`src/rtl/scan_cmd_mc_ctrl_if.sv`:
```
// scan_cmd_mc_ctrl_if: PMT ADC start bus (data = cmd[CMD_W-1:0] + channel mask[8+:CH_NUM], vld qualifier, hold time in ms)
interface scan_cmd_mc_ctrl_if #(
  parameter int HOLD_W = 32
);
  logic [31:0]       pmt_adc_start_data;
  logic              pmt_adc_start_vld;
  logic [HOLD_W-1:0] pmt_adc_start_hold;
  modport master (output pmt_adc_start_data, pmt_adc_start_vld, pmt_adc_start_hold);
  modport slave (input pmt_adc_start_data, pmt_adc_start_vld, pmt_adc_start_hold);
endinterface

```
`src/rtl/scan_cmd_mc_ctrl.sv`:
```
// scan_cmd_mc_ctrl: per-channel IDLE/TIMED/REAL scan FSMs; in: start_if bus, real flag/sel, collision clr; out: cmd/upd/busy/done per channel, collision
module scan_cmd_mc_ctrl #(
  parameter real             TCQ      = 0.1,
  parameter int              CH_NUM   = 3,
  parameter int              CMD_W    = 4,
  parameter int              HOLD_W   = 32,
  parameter int              UNIT_CYC = 100000,
  parameter logic [CMD_W-1:0] REAL_CMD = 4'b0001
) (
  input  logic                    clk_i,
  input  logic                    rst_n_i,
  input  logic                    real_scan_flag_i,
  input  logic [CH_NUM-1:0]       real_scan_sel_i,
  scan_cmd_mc_ctrl_if.slave       start_if,
  input  logic                    collision_clr_i,
  output logic [CH_NUM*CMD_W-1:0] pmt_scan_cmd_o,
  output logic [CH_NUM-1:0]       pmt_scan_upd_o,
  output logic [CH_NUM-1:0]       pmt_scan_busy_o,
  output logic [CH_NUM-1:0]       pmt_scan_done_o,
  output logic                    collision_o
);
  localparam int UW = UNIT_CYC > 1 ? $clog2(UNIT_CYC) : 1;
  typedef enum logic [1:0] {IDLE, TIMED, REAL} st_t;
  logic [2:0] sync_q;
  logic pose, nege, unused_data;
  logic [CH_NUM-1:0] coll_set, mask;
  logic [CMD_W-1:0] cmd_in;
  if (CH_NUM < 1 || CH_NUM > 8 || CMD_W > 8 || TCQ < 0.0) begin : g_bad_param
    $error("scan_cmd_mc_ctrl: unsupported parameter set");
  end
  assign cmd_in = start_if.pmt_adc_start_data[CMD_W-1:0];
  assign mask = start_if.pmt_adc_start_data[8 +: CH_NUM];
  assign unused_data = ^start_if.pmt_adc_start_data;
  assign pose = sync_q[1] & ~sync_q[2];
  assign nege = ~sync_q[1] & sync_q[2];
  always_ff @(posedge clk_i) begin
    sync_q <= rst_n_i ? {sync_q[1:0], real_scan_flag_i} : '0;
    collision_o <= rst_n_i & (|coll_set | (collision_o & ~collision_clr_i));
  end
  for (genvar c = 0; c < CH_NUM; c++) begin : g_ch
    st_t st_q, st_d;
    logic [CMD_W-1:0] cmd_q, cmd_d;
    logic [HOLD_W-1:0] hold_q, ms_q;
    logic [UW-1:0] unit_q;
    logic start, stop, rp, wrap, expire, coll, upd_q, done_q;
    assign start = start_if.pmt_adc_start_vld & cmd_in[0] & mask[c];
    assign stop = start_if.pmt_adc_start_vld & ~cmd_in[0] & mask[c];
    assign rp = pose & real_scan_sel_i[c];
    assign wrap = unit_q == UW'(UNIT_CYC - 1);
    assign expire = st_q == TIMED && wrap && hold_q != '0 && ms_q == hold_q - 1'b1;
    assign coll_set[c] = coll;
    always_comb begin
      st_d = st_q;
      cmd_d = cmd_q;
      coll = 1'b0;
      case (st_q)
        IDLE: begin
          coll = start & rp;
          st_d = start ? TIMED : rp ? REAL : IDLE;
          cmd_d = start ? cmd_in : rp ? REAL_CMD : cmd_q;
        end
        TIMED: begin
          coll = start | rp;
          st_d = stop | expire ? IDLE : TIMED;
          cmd_d = stop | expire ? '0 : cmd_q;
        end
        default: begin
          coll = start | rp;
          st_d = stop | nege ? IDLE : REAL;
          cmd_d = stop | nege ? '0 : cmd_q;
        end
      endcase
    end
    always_ff @(posedge clk_i) begin
      if (!rst_n_i) begin
        st_q <= IDLE;
        cmd_q <= '0;
        hold_q <= '0;
        ms_q <= '0;
        unit_q <= '0;
        upd_q <= 1'b0;
        done_q <= 1'b0;
      end else begin
        st_q <= st_d;
        cmd_q <= cmd_d;
        upd_q <= cmd_d != cmd_q;
        done_q <= expire;
        hold_q <= st_q == IDLE && st_d == TIMED ? start_if.pmt_adc_start_hold : hold_q;
        unit_q <= st_q == TIMED && st_d == TIMED && !wrap ? unit_q + 1'b1 : '0;
        ms_q <= st_q != TIMED || st_d != TIMED ? '0 : wrap && ms_q != '1 ? ms_q + 1'b1 : ms_q;
      end
    end
    assign pmt_scan_cmd_o[c*CMD_W +: CMD_W] = cmd_q;
    assign pmt_scan_upd_o[c] = upd_q;
    assign pmt_scan_busy_o[c] = st_q != IDLE;
    assign pmt_scan_done_o[c] = done_q;
  end
endmodule

```
`src/flat_wrapper.sv`:
```
// flat-port wrapper written by rule: the top's interface ports become plain ports
module scan_cmd_mc_ctrl_flat 
#(
  parameter real             TCQ      = 0.1,
  parameter int              CH_NUM   = 3,
  parameter int              CMD_W    = 4,
  parameter int              HOLD_W   = 32,
  parameter int              UNIT_CYC = 100000,
  parameter logic [CMD_W-1:0] REAL_CMD = 4'b0001
)
  (clk_i, rst_n_i, real_scan_flag_i, real_scan_sel_i, collision_clr_i, pmt_scan_cmd_o, pmt_scan_upd_o, pmt_scan_busy_o, pmt_scan_done_o, collision_o, start_if_pmt_adc_start_data, start_if_pmt_adc_start_vld, start_if_pmt_adc_start_hold);
  scan_cmd_mc_ctrl_if #(.HOLD_W(HOLD_W)) start_if_i ();
  input  logic clk_i;
  input  logic rst_n_i;
  input  logic real_scan_flag_i;
  input  logic [CH_NUM-1:0] real_scan_sel_i;
  input  logic collision_clr_i;
  output logic [CH_NUM*CMD_W-1:0] pmt_scan_cmd_o;
  output logic [CH_NUM-1:0] pmt_scan_upd_o;
  output logic [CH_NUM-1:0] pmt_scan_busy_o;
  output logic [CH_NUM-1:0] pmt_scan_done_o;
  output logic collision_o;
  input wire logic [$bits(start_if_i.pmt_adc_start_data)-1:0] start_if_pmt_adc_start_data;
  input wire logic [$bits(start_if_i.pmt_adc_start_vld)-1:0] start_if_pmt_adc_start_vld;
  input wire logic [$bits(start_if_i.pmt_adc_start_hold)-1:0] start_if_pmt_adc_start_hold;
  assign start_if_i.pmt_adc_start_data = start_if_pmt_adc_start_data;
  assign start_if_i.pmt_adc_start_vld = start_if_pmt_adc_start_vld;
  assign start_if_i.pmt_adc_start_hold = start_if_pmt_adc_start_hold;
  scan_cmd_mc_ctrl #(.TCQ(TCQ), .CH_NUM(CH_NUM), .CMD_W(CMD_W), .HOLD_W(HOLD_W), .UNIT_CYC(UNIT_CYC), .REAL_CMD(REAL_CMD)) u_core (.clk_i(clk_i), .rst_n_i(rst_n_i), .real_scan_flag_i(real_scan_flag_i), .real_scan_sel_i(real_scan_sel_i), .start_if(start_if_i), .collision_clr_i(collision_clr_i), .pmt_scan_cmd_o(pmt_scan_cmd_o), .pmt_scan_upd_o(pmt_scan_upd_o), .pmt_scan_busy_o(pmt_scan_busy_o), .pmt_scan_done_o(pmt_scan_done_o), .collision_o(collision_o));
endmodule
```
`config.mk`:
```
export PLATFORM = asap7
export DESIGN_NAME = scan_cmd_mc_ctrl_flat
export DESIGN_NICKNAME = d
export VERILOG_FILES = /design/src/rtl/scan_cmd_mc_ctrl_if.sv /design/src/rtl/scan_cmd_mc_ctrl.sv /design/src/flat_wrapper.sv
export SDC_FILE = /design/constraint.sdc
export NUM_CORES = 1
export LEC_CHECK = 0
export BUFFER_PORTS_ARGS = -buffer_cell BUFx2_ASAP7_75t_R
export CAP_MARGIN = 15
export CORE_UTILIZATION = 56
export CORNER = BC
export CTS_CLUSTER_DIAMETER = 15
export DETAILED_ROUTE_END_ITERATION = 8
export GPL_TIMING_DRIVEN = 0
export PLACE_DENSITY = 0.88
export SLEW_MARGIN = 30
export SYNTH_ARGS = -nofsm -noshare
export SYNTH_HDL_FRONTEND = slang
export SYNTH_SLANG_ARGS = --single-unit
```
`constraint.sdc`:
```
# times in ps, capacitances in fF
create_clock -name clk_i -period 310 [get_ports clk_i]
set_input_delay 77.5 -clock clk_i [delete_from_list [all_inputs] [get_ports clk_i]]
set_output_delay 77.5 -clock clk_i [all_outputs]
set_load 0.5 [all_outputs]
```
==> metrics.cfg, run 1 <==
[sta]
maxSlewViolCount = 0
tns_ps = -133
finalCriticalPeriod_ps = 319
rsz0062_at_grt = true
tightest_slew_ps = 72.0
period_share = 1.03
finalSetupViolCount = 51
timing.slew.headroom = 0.775
fmax_mhz = 3140
setup_slack_ps = -8.60
hold_viol_final = 0
finClkSkew_ps = 7.07

[clock_tree]
cts_buffer_depth = 3
cts_buffers = 30
htree_levels = 1
cts_tree = built
cts_hold_buf = 0
clk_pin_slew_ps = 13
cts_root_buf = BUFx4
insertion_delay_ps = 79
clock_sinks = 271

[place]
hpwl_um = 3610
placed_cell_area_um2 = 233
port-buffer-count = 68
pre_cts_slack_ps = -35.8
dpl.cell_count = 1881
gp_congestion = 0.622

[pwr]
power_density_mw_per_mm2 = 12800
swShare = 0.261
leakage_nw = 184
p_seq_frac = 0.428
finalPower_w = 0.00328
netSwitchingPower_w = 0.000858
p_int_w = 0.00242
p_clk_frac = 0.336
vdd_drop_max_mv = 4.51
p_comb_frac = 0.236

[floorplan]
initial_utilization = 0.568
ios = 94
die_w_um = 22.0
core_um2 = 393
placementRows = 73
die_area_um2 = 482
fp.dieH_um = 22.0

[layout]
final_cell_mix = 240 x DFFHQNx1, 171 x NAND2x1, 168 x AND3x1
finish.instance_area_um2 = 256
n_antenna_cell = 0
final_common_cell = DFFHQNx1
nets = 1964
fin_cells = 2061
drive_gt1_frac = 0.453
fillers = 1639
area_growth_pct = 14.7

[job]
maxCapViolations = 0

[critical_path]
worstPathArrival_ps = 396
path_cells = BUFx3 > AND4x1 > AND5x2 > AND3x1 > OR2x2 > AND5x1 > AND4x1 > AOI211x1 > BUFx3 > BUFx6f > OA211x2
critPathKind = reg2reg
worstPathMaxFanout = 5
start_kind = flop
slowest_delay_ps = 49
end_kind = flop
required_ps = 387
crit_slowest_cell = DFFHQNx2

[synthesis]
ys_ff_latch = 271
yosysSeqAreaShare = 0.354
syn_nets = 1739
async_flop_share = 0
synth_area_per_cell_um2 = 0.134
yosys_warnings = 1
synth_cells = 1667
syn-cell-area_um2 = 223
ys.flop_type = DFFHQNx1
synth.distinct_cells = 37

[route]
wl_per_cell_um = 2.47
vias = 16900
wl_m4_um = 688
wl_m2_um = 1720
dr.pass1.iters = 6
route.detailed.drc = 0
drt_wl_total_um = 5100
drtIter0Drc = 489
wl_m3_um = 2510
ant_nets = 0
viasPerCell = 8.22

[global_route]
grt.total_usage = 0.121
grt_pass1_vias = 15200
busiest_layer = M2
grt_max_degree = 15
grt_pass1_wl_um = 7690
grtUsagem3 = 0.253
grtUsagem2 = 0.285
grtUsagem4 = 0.0238
grt_overflow = 0

[outcome]
violations = negative setup slack
status = finished, violations left

[hold_path]
hold_path.class = in2reg

-- power groups by stage --
| stage | Clock (W) | Combinational, W | Sequential [W] |
|---|---|---|---|
| after detailed placement | 0 | 0.000661 | 0.00145 |
| after CTS | 0.00110 | 0.000739 | 0.00140 |
| final | 0.00110 | 0.000775 | 0.00140 |
| after global routing | 0.00114 | 0.000794 | 0.00140 |
| after floorplan | 0 | 0.000579 | 0.00145 |
| after global placement | 0 | 0.000654 | 0.00145 |
-- through the flow --
stage                      util  hold WS, ps
after detailed placement  0.593         33.3
after global routing      0.652         5.25
after floorplan               -         32.8
after CTS                 0.639         7.42
after global placement    0.593         33.1
final                     0.652         10.2
-- per-layer routing --
layer	part of all wire	vias up
M2	0.34	9056
M7	0	-
M6	0.0020	0
M1	-	6399
M3	0.49	1312
M4	0.13	169
M5	0.033	8
-- layout make-up --
type / instances / area [µm²] / share of cell area
clock buffer: 55 / 7.92 / 0.0309
tap: 146 / 4.26 / 0.0166
buffer: 83 / 7.55 / 0.0295
inverter: 84 / 3.67 / 0.0144
sequential: 271 / 79.5 / 0.310
timing repair buffer: 194 / 16.8 / 0.0656
multi-input combinational: 1228 / 136 / 0.533
-- path summary, 6_finish.rpt --
| kind | startpoint | to | slack (ps) | depth (start not counted) |
|---|---|---|---|---|
| max | u_core.g_ch[0].hold_q[6] | u_core.g_ch[0].ms_q[16] | -9 | 11 |
| min | real_scan_flag_i | u_core.sync_q[0] | 10 | 2 |
| max reg2reg | u_core.g_ch[0].hold_q[6] | u_core.g_ch[0].ms_q[16] | -9 | 11 |
| min reg2reg | u_core.sync_q[0] | u_core.sync_q[1] | 33 | 1 |
-- cell families after synthesis --
kind of cell	count (synthesis)	synth area share
AO/OA/AOI/OAI	282	0.147
XOR/XNOR	187	0.134
flip-flops	271	0.354
buffers and inverters	169	0.0451
AND/OR/NAND/NOR	758	0.320
-- cells in the mapped netlist, types with 2 or more instances --
cell      count  area [µm²]
AND2x2       83        7.26
AND3x1      171        15.0
AND4x1       75        7.65
AND5x1       39        4.55
AO21x1       37        3.24
AO221x1       5       0.729
AO222x2       2       0.350
AO22x1        3       0.394
AO32x1        2       0.233
AO33x2        3       0.437
AOI211x1      9        1.57
AOI21x1      28        3.27
BUFx2        76        5.54
BUFx3         8       0.700
DFFHQNx1    271        79.0
INVx1        84        3.67
NAND2x1     172        15.0
NAND3x1      12        1.92
NOR2x1       21        1.84
NOR3x1       10        1.60
OA211x2     117        13.6
OA21x2       27        2.76
OA22x2        2       0.292
OA31x2        2       0.437
OAI21x1      41        4.78
OAI22x1       2       0.292
OR2x2        57        4.99
OR3x1        69        6.04
OR4x1        28        2.86
OR5x1        19        2.22
XNOR2x2      92        14.8
XOR2x2       95        15.2
-- registers in the layout (all words and copies together) (netlist names) --
name,cells
u_core.g_ch.ms_q,96
u_core.collision_o,1
u_core.g_ch.st_q,6
u_core.g_ch.hold_q,96
u_core.g_ch.done_q,3
u_core.g_ch.upd_q,3
u_core.sync_q,3
u_core.g_ch.unit_q,51
u_core.g_ch.cmd_q,12
-- critical path: cells and delay by family, from the launching register on --
| family | cells | cell delay, ps |
|---|---|---|
| compound gates | 2 | 50 |
| simple gates | 6 | 152 |
| buf+inv | 3 | 61 |
| flops | 1 | 49 |
-- timing repair --
item / in CTS / in global routing
resized for setup: 80 / 49
setup buffers: 85 / 32
endpoints found under the setup margin: 150 / 118
gates cloned: 4 / 6
pin swaps: 20 / 39
Power figures use the tool's default switching activity.
==> inputs of run 2 (changes only) <==
- MAX_ROUTING_LAYER: default -> M5
- RECOVER_POWER: default -> 100
- REMOVE_ABC_BUFFERS: default -> 1
==> metrics.cfg, run 2 (synthesized netlist as in run 1, its figures left out) <==
[sta]
finalCriticalPeriod_ps = 327
whs_ps = 11.4
setup_slack_ps = -17.2
hold_viol_final = 0
rsz0062_at_grt = true
tns_ps = -739
fmax_mhz = 3060
period_share = 1.06
maxSlewViolCount = 0
timing.slew.headroom = 0.544
finalSetupViolCount = 87
tightest_slew_ps = 146
finClkSkew_ps = 6.96

[place]
gp_congestion = 0.639
port-buffer-count = 68
hpwl_um = 3370

[critical_path]
startpoint = u_core.g_ch[2].hold_q[6]
critPathKind = reg2reg
slowest_delay_ps = 54
rrSetupSlack_ps = -17
worst-r2r-cell-count = 11
end_kind = flop
reg2reg_from = u_core.g_ch[2].hold_q[6]
path_cells = AND2x2 > AND5x2 > AND5x1 > XNOR2x2 > AND4x1 > AND4x1 > AOI211x1 > BUFx6f > BUFx12f > AND2x4 > AND2x4
crit_family = simple AND/OR/NAND/NOR gates
required_ps = 385
crit_slowest_cell = DFFHQNx1
start_kind = flop
worstPathArrival_ps = 402
worstPathMaxFanout = 9
worst-path-buf-inv = 2
r2r_end = u_core.g_ch[2].unit_q[16]

[route]
route.detailed.drc = 0
vias = 17000
dr.pass1.iters = 4
ant_nets = 0
wl_m4_um = 629
drt_wl_total_um = 5270
viasPerCell = 8.39
drtIter0Drc = 396
wl_m3_um = 2690
wl_per_cell_um = 2.59
wl_m2_um = 1770

[floorplan]
initial_utilization = 0.568
ios = 94
fp.dieH_um = 22.0
die_area_um2 = 482
die_w_um = 22.0
placementRows = 73
core_um2 = 393

[layout]
postLayoutCoreUtil = 0.653
area_growth_pct = 14.9
final_common_cell = DFFHQNx1
reg_top3 = u_core.g_ch.hold_q: 96 flops, u_core.g_ch.ms_q: 96 flops, u_core.g_ch.unit_q: 51 flops
nets = 1933
final_cell_mix = 230 x DFFHQNx1, 170 x NAND2x1, 166 x AND3x1
n_antenna_cell = 0
drive_gt1_frac = 0.454

[outcome]
status = finished, violations left
violations = negative setup slack

[global_route]
grt.total_usage = 0.158
grt_pass1_vias = 15300
grt_overflow = 0
grt_max_degree = 44
grt_pass1_wl_um = 7750

[hold_path]
min-delay-start = real_scan_flag_i
timing.hold.worst_path_depth = 2
hold_end = u_core.sync_q[0]
hold_path.class = in2reg

[job]
maxCapViolations = 0

[clock_tree]
insertion_delay_ps = 80
htree_levels = 1
cts_tree = built
cts_buffers = 30
clk_pin_slew_ps = 14
cts_hold_buf = 0
cts_buffer_depth = 3
cts_root_buf = BUFx4
clock_sinks = 271

[pwr]
vdd_drop_max_mv = 6.16
power_density_mw_per_mm2 = 13200
finalPower_w = 0.00338
p_comb_frac = 0.233
p_int_w = 0.00249
p_clk_frac = 0.350
netSwitchingPower_w = 0.000884
swShare = 0.262
p_seq_frac = 0.418
leakage_nw = 185

run 2: worst reg2reg max path, stage delays in order, from the launching register on:
cell and delay (ps):
DFFHQNx1 54, AND2x2 33, AND5x2 36, AND5x1 33, XNOR2x2 24, AND4x1 22
AND4x1 27, AOI211x1 21, BUFx6f 24, BUFx12f 17, AND2x4 16, AND2x4 16
run 2: how the worst max path moves through the flow:
stage	to	slack, ps	depth (start not counted)
floorplan	u_core.g_ch[2].ms_q[12]	-135	8
global placement	u_core.g_ch[2].unit_q[8]	-247	5
detailed placement	u_core.g_ch[1].unit_q[10]	-102	9
CTS	u_core.g_ch[2].unit_q[15]	-8	12
global route	u_core.g_ch[2].unit_q[16]	-17	12
finish	u_core.g_ch[2].unit_q[16]	-17	11
run 2: per-stage QoR:
stage | cell area, µm² | setup slack (ps) | instances
final | 257 | -17.2 | 2030
after global routing | 257 | -17.0 | 2030
after CTS | 252 | -7.74 | 1978
after detailed placement | 230 | -102 | 1811
after global placement | 226 | -247 | 1796
after floorplan | 217 | -135 | 1582
run 2: routing by layer:
metal | share of wire | global-route usage | up-vias
M7 | 0 | - | -
M6 | 0 | - | 0
M5 | 0.034 | 0.0268 | 0
M4 | 0.12 | 0.0253 | 152
M3 | 0.51 | 0.255 | 1382
M2 | 0.34 | 0.280 | 9151
M1 | - | - | 6354
run 2: final cells by class:
type	count	area (µm²)
clock buffers	53	8.41
fillers	1604	136
repair buffers	239	22.2
flip-flops and latches	271	79.6
multi-input cells	1235	138
well taps	146	4.26
clock inverters	2	0.146
inverters	84	3.69
run 2: power groups by stage:
stage          sequential (W)  combinational, W  clock, W
6_report              0.00141          0.000786   0.00118
5_1_grt               0.00141          0.000804   0.00122
4_1_cts               0.00141          0.000741   0.00118
3_5_place_dp          0.00146          0.000646         0
3_3_place_gp          0.00146          0.000636         0
2_1_floorplan         0.00145          0.000556         0
run 2: timing repair:
action                                  4_1_cts  5_1_grt
endpoints found under the setup margin      165      110
resized for setup                            80       46
setup buffers                               105       49
pin swaps                                    38       50
gates cloned                                  8        4
==> inputs of run 3 (changes only) <==
- CORE_UTILIZATION: 56 -> 30
- PLACE_DENSITY: 0.88 -> 0.58
==> metrics.cfg, run 3 (synthesized netlist as in run 1, its figures left out) <==
[clock_tree]
clock_sinks = 271
insertion_delay_ps = 70
htree_levels = 1
cts_buffer_depth = 3
clk_pin_slew_ps = 14
cts_root_buf = BUFx8
cts_buffers = 17
cts_tree = built
cts_hold_buf = 0

[place]
gp_congestion = 0.629
placed_cell_area_um2 = 233
dpl.cell_count = 1916
pre_cts_slack_ps = -103
hpwl_um = 3870
port-buffer-count = 68

[pwr]
p_int_w = 0.00235
p_comb_frac = 0.232
finalPower_w = 0.00325
leakage_nw = 180
netSwitchingPower_w = 0.000896
swShare = 0.276
p_seq_frac = 0.434
vdd_drop_max_mv = 7.84
p_clk_frac = 0.335
power_density_mw_per_mm2 = 12800

[layout]
area_growth_pct = 13.8
final_cell_mix = 222 x DFFHQNx1, 169 x NAND2x1, 169 x AND3x1
final_common_cell = DFFHQNx1
n_antenna_cell = 0
drive_gt1_frac = 0.442
finish.instance_area_um2 = 254
fin_cells = 2081
reg_top3 = u_core.g_ch.hold_q: 96 flops, u_core.g_ch.ms_q: 96 flops, u_core.g_ch.unit_q: 51 flops
nets = 1892

[sta]
finClkSkew_ps = 8.76
setup_slack_ps = -21.2
finalCriticalPeriod_ps = 331
rsz0062_at_grt = true
period_share = 1.07
tightest_slew_ps = 162
hold_viol_final = 0
fmax_mhz = 3020
finalSetupViolCount = 45
maxSlewViolCount = 0
timing.slew.headroom = 0.495

[critical_path]
required_ps = 370
end_kind = flop
worstPathMaxFanout = 6
crit_end = u_core.g_ch[2].unit_q[16]
r2r_end = u_core.g_ch[2].unit_q[16]
critPathKind = reg2reg
worst-r2r-cell-count = 13
startpoint = u_core.g_ch[2].hold_q[4]
worstPathArrival_ps = 391
reg2reg_from = u_core.g_ch[2].hold_q[4]
start_kind = flop
rrSetupSlack_ps = -21

[floorplan]
fp.dieH_um = 29.3
die_area_um2 = 857
placementRows = 100
initial_utilization = 0.304
ios = 94
core_um2 = 735
die_w_um = 29.3

[global_route]
grt_pass1_vias = 14600
grt.total_usage = 0.0933
grt_overflow = 0
grt_max_degree = 59
grt_pass1_wl_um = 7960

[outcome]
status = finished, violations left
violations = negative setup slack

[route]
ant_nets = 0
route.detailed.drc = 0
dr.pass1.iters = 4
vias = 16100
drtIter0Drc = 365
drt_wl_total_um = 5380
viasPerCell = 7.72
wl_per_cell_um = 2.59

[hold_path]
hold_path.class = in2reg
min-delay-start = real_scan_flag_i

[job]
maxCapViolations = 0

-- run 3: cell types whose count changed in the layout (fill, tap and decap cells not counted), moves of 3 or more --
cell and delta:
BUFx8 -25, BUFx3 -20, BUFx16f +14, AND2x2 +11, AND2x4 -11, BUFx2 -10
DFFHQNx1 -8, DFFHQNx2 +8, BUFx4f -6, BUFx4 -4, AND3x1 +3, AND3x4 -3
-- run 3: layout make-up --
cell class	count	area (µm²)
clock buffer	22	6.04
clock inverter	7	1.21
fill	3390	481
inverter	84	3.67
multi-input combinational	1233	136
sequential	271	79.7
tap	251	7.32
timing repair buffer	213	19.6
-- run 3: power groups by stage --
stage	combinational (W)	clock [W]	sequential [W]
5_1_grt	0.000777	0.00114	0.00141
2_1_floorplan	0.000556	0	0.00145
3_5_place_dp	0.000657	0	0.00146
3_3_place_gp	0.000653	0	0.00146
4_1_cts	0.000722	0.00110	0.00141
6_report	0.000752	0.00109	0.00141
-- run 3: worst min path at each step --
stage                  endpoint  depth (start not counted)
2_1_floorplan  u_core.sync_q[1]                          1
3_3_place_gp   u_core.sync_q[1]                          1
3_5_place_dp   u_core.sync_q[1]                          1
4_1_cts        u_core.sync_q[0]                          2
5_1_grt        u_core.sync_q[0]                          2
6_report       u_core.sync_q[0]                          2
-- run 3: critical path, stage by stage (launching register included) --
cell and delay, ps:
DFFHQNx1 43, AND5x2 38, BUFx6f 17, AND5x1 31
XNOR2x2 22, OA211x2 21, AND4x1 22, AND4x1 28
AOI211x1 20, BUFx6f 21, BUFx12f 14, BUFx12f 13
AND2x4 15, AND2x4 14
-- run 3: layer usage --
| layer | part of all wire | wire, µm | global-route usage |
|---|---|---|---|
| M7 | 0 | 0 | - |
| M6 | 0 | 0 | - |
| M5 | 0.021 | 114 | 0.0129 |
| M4 | 0.054 | 289 | 0.00888 |
| M3 | 0.53 | 2830 | 0.160 |
| M2 | 0.40 | 2150 | 0.164 |
-- run 3: through the flow --
step	hold WS, ps	utilization	setup TNS [ps]
global placement	37.2	0.312	-32479
floorplan	32.8	-	-10374
global route	19.3	0.346	-943
CTS	18.7	0.341	-399
detailed placement	34.7	0.317	-8699
finish	22.7	0.346	-541
-- run 3: timing repair --
action                                  CTS  global route
gates resized for setup                  76            33
setup buffers                            84            43
pin swaps                                35            23
cloned                                    6             3
endpoints found under the setup margin  167           129
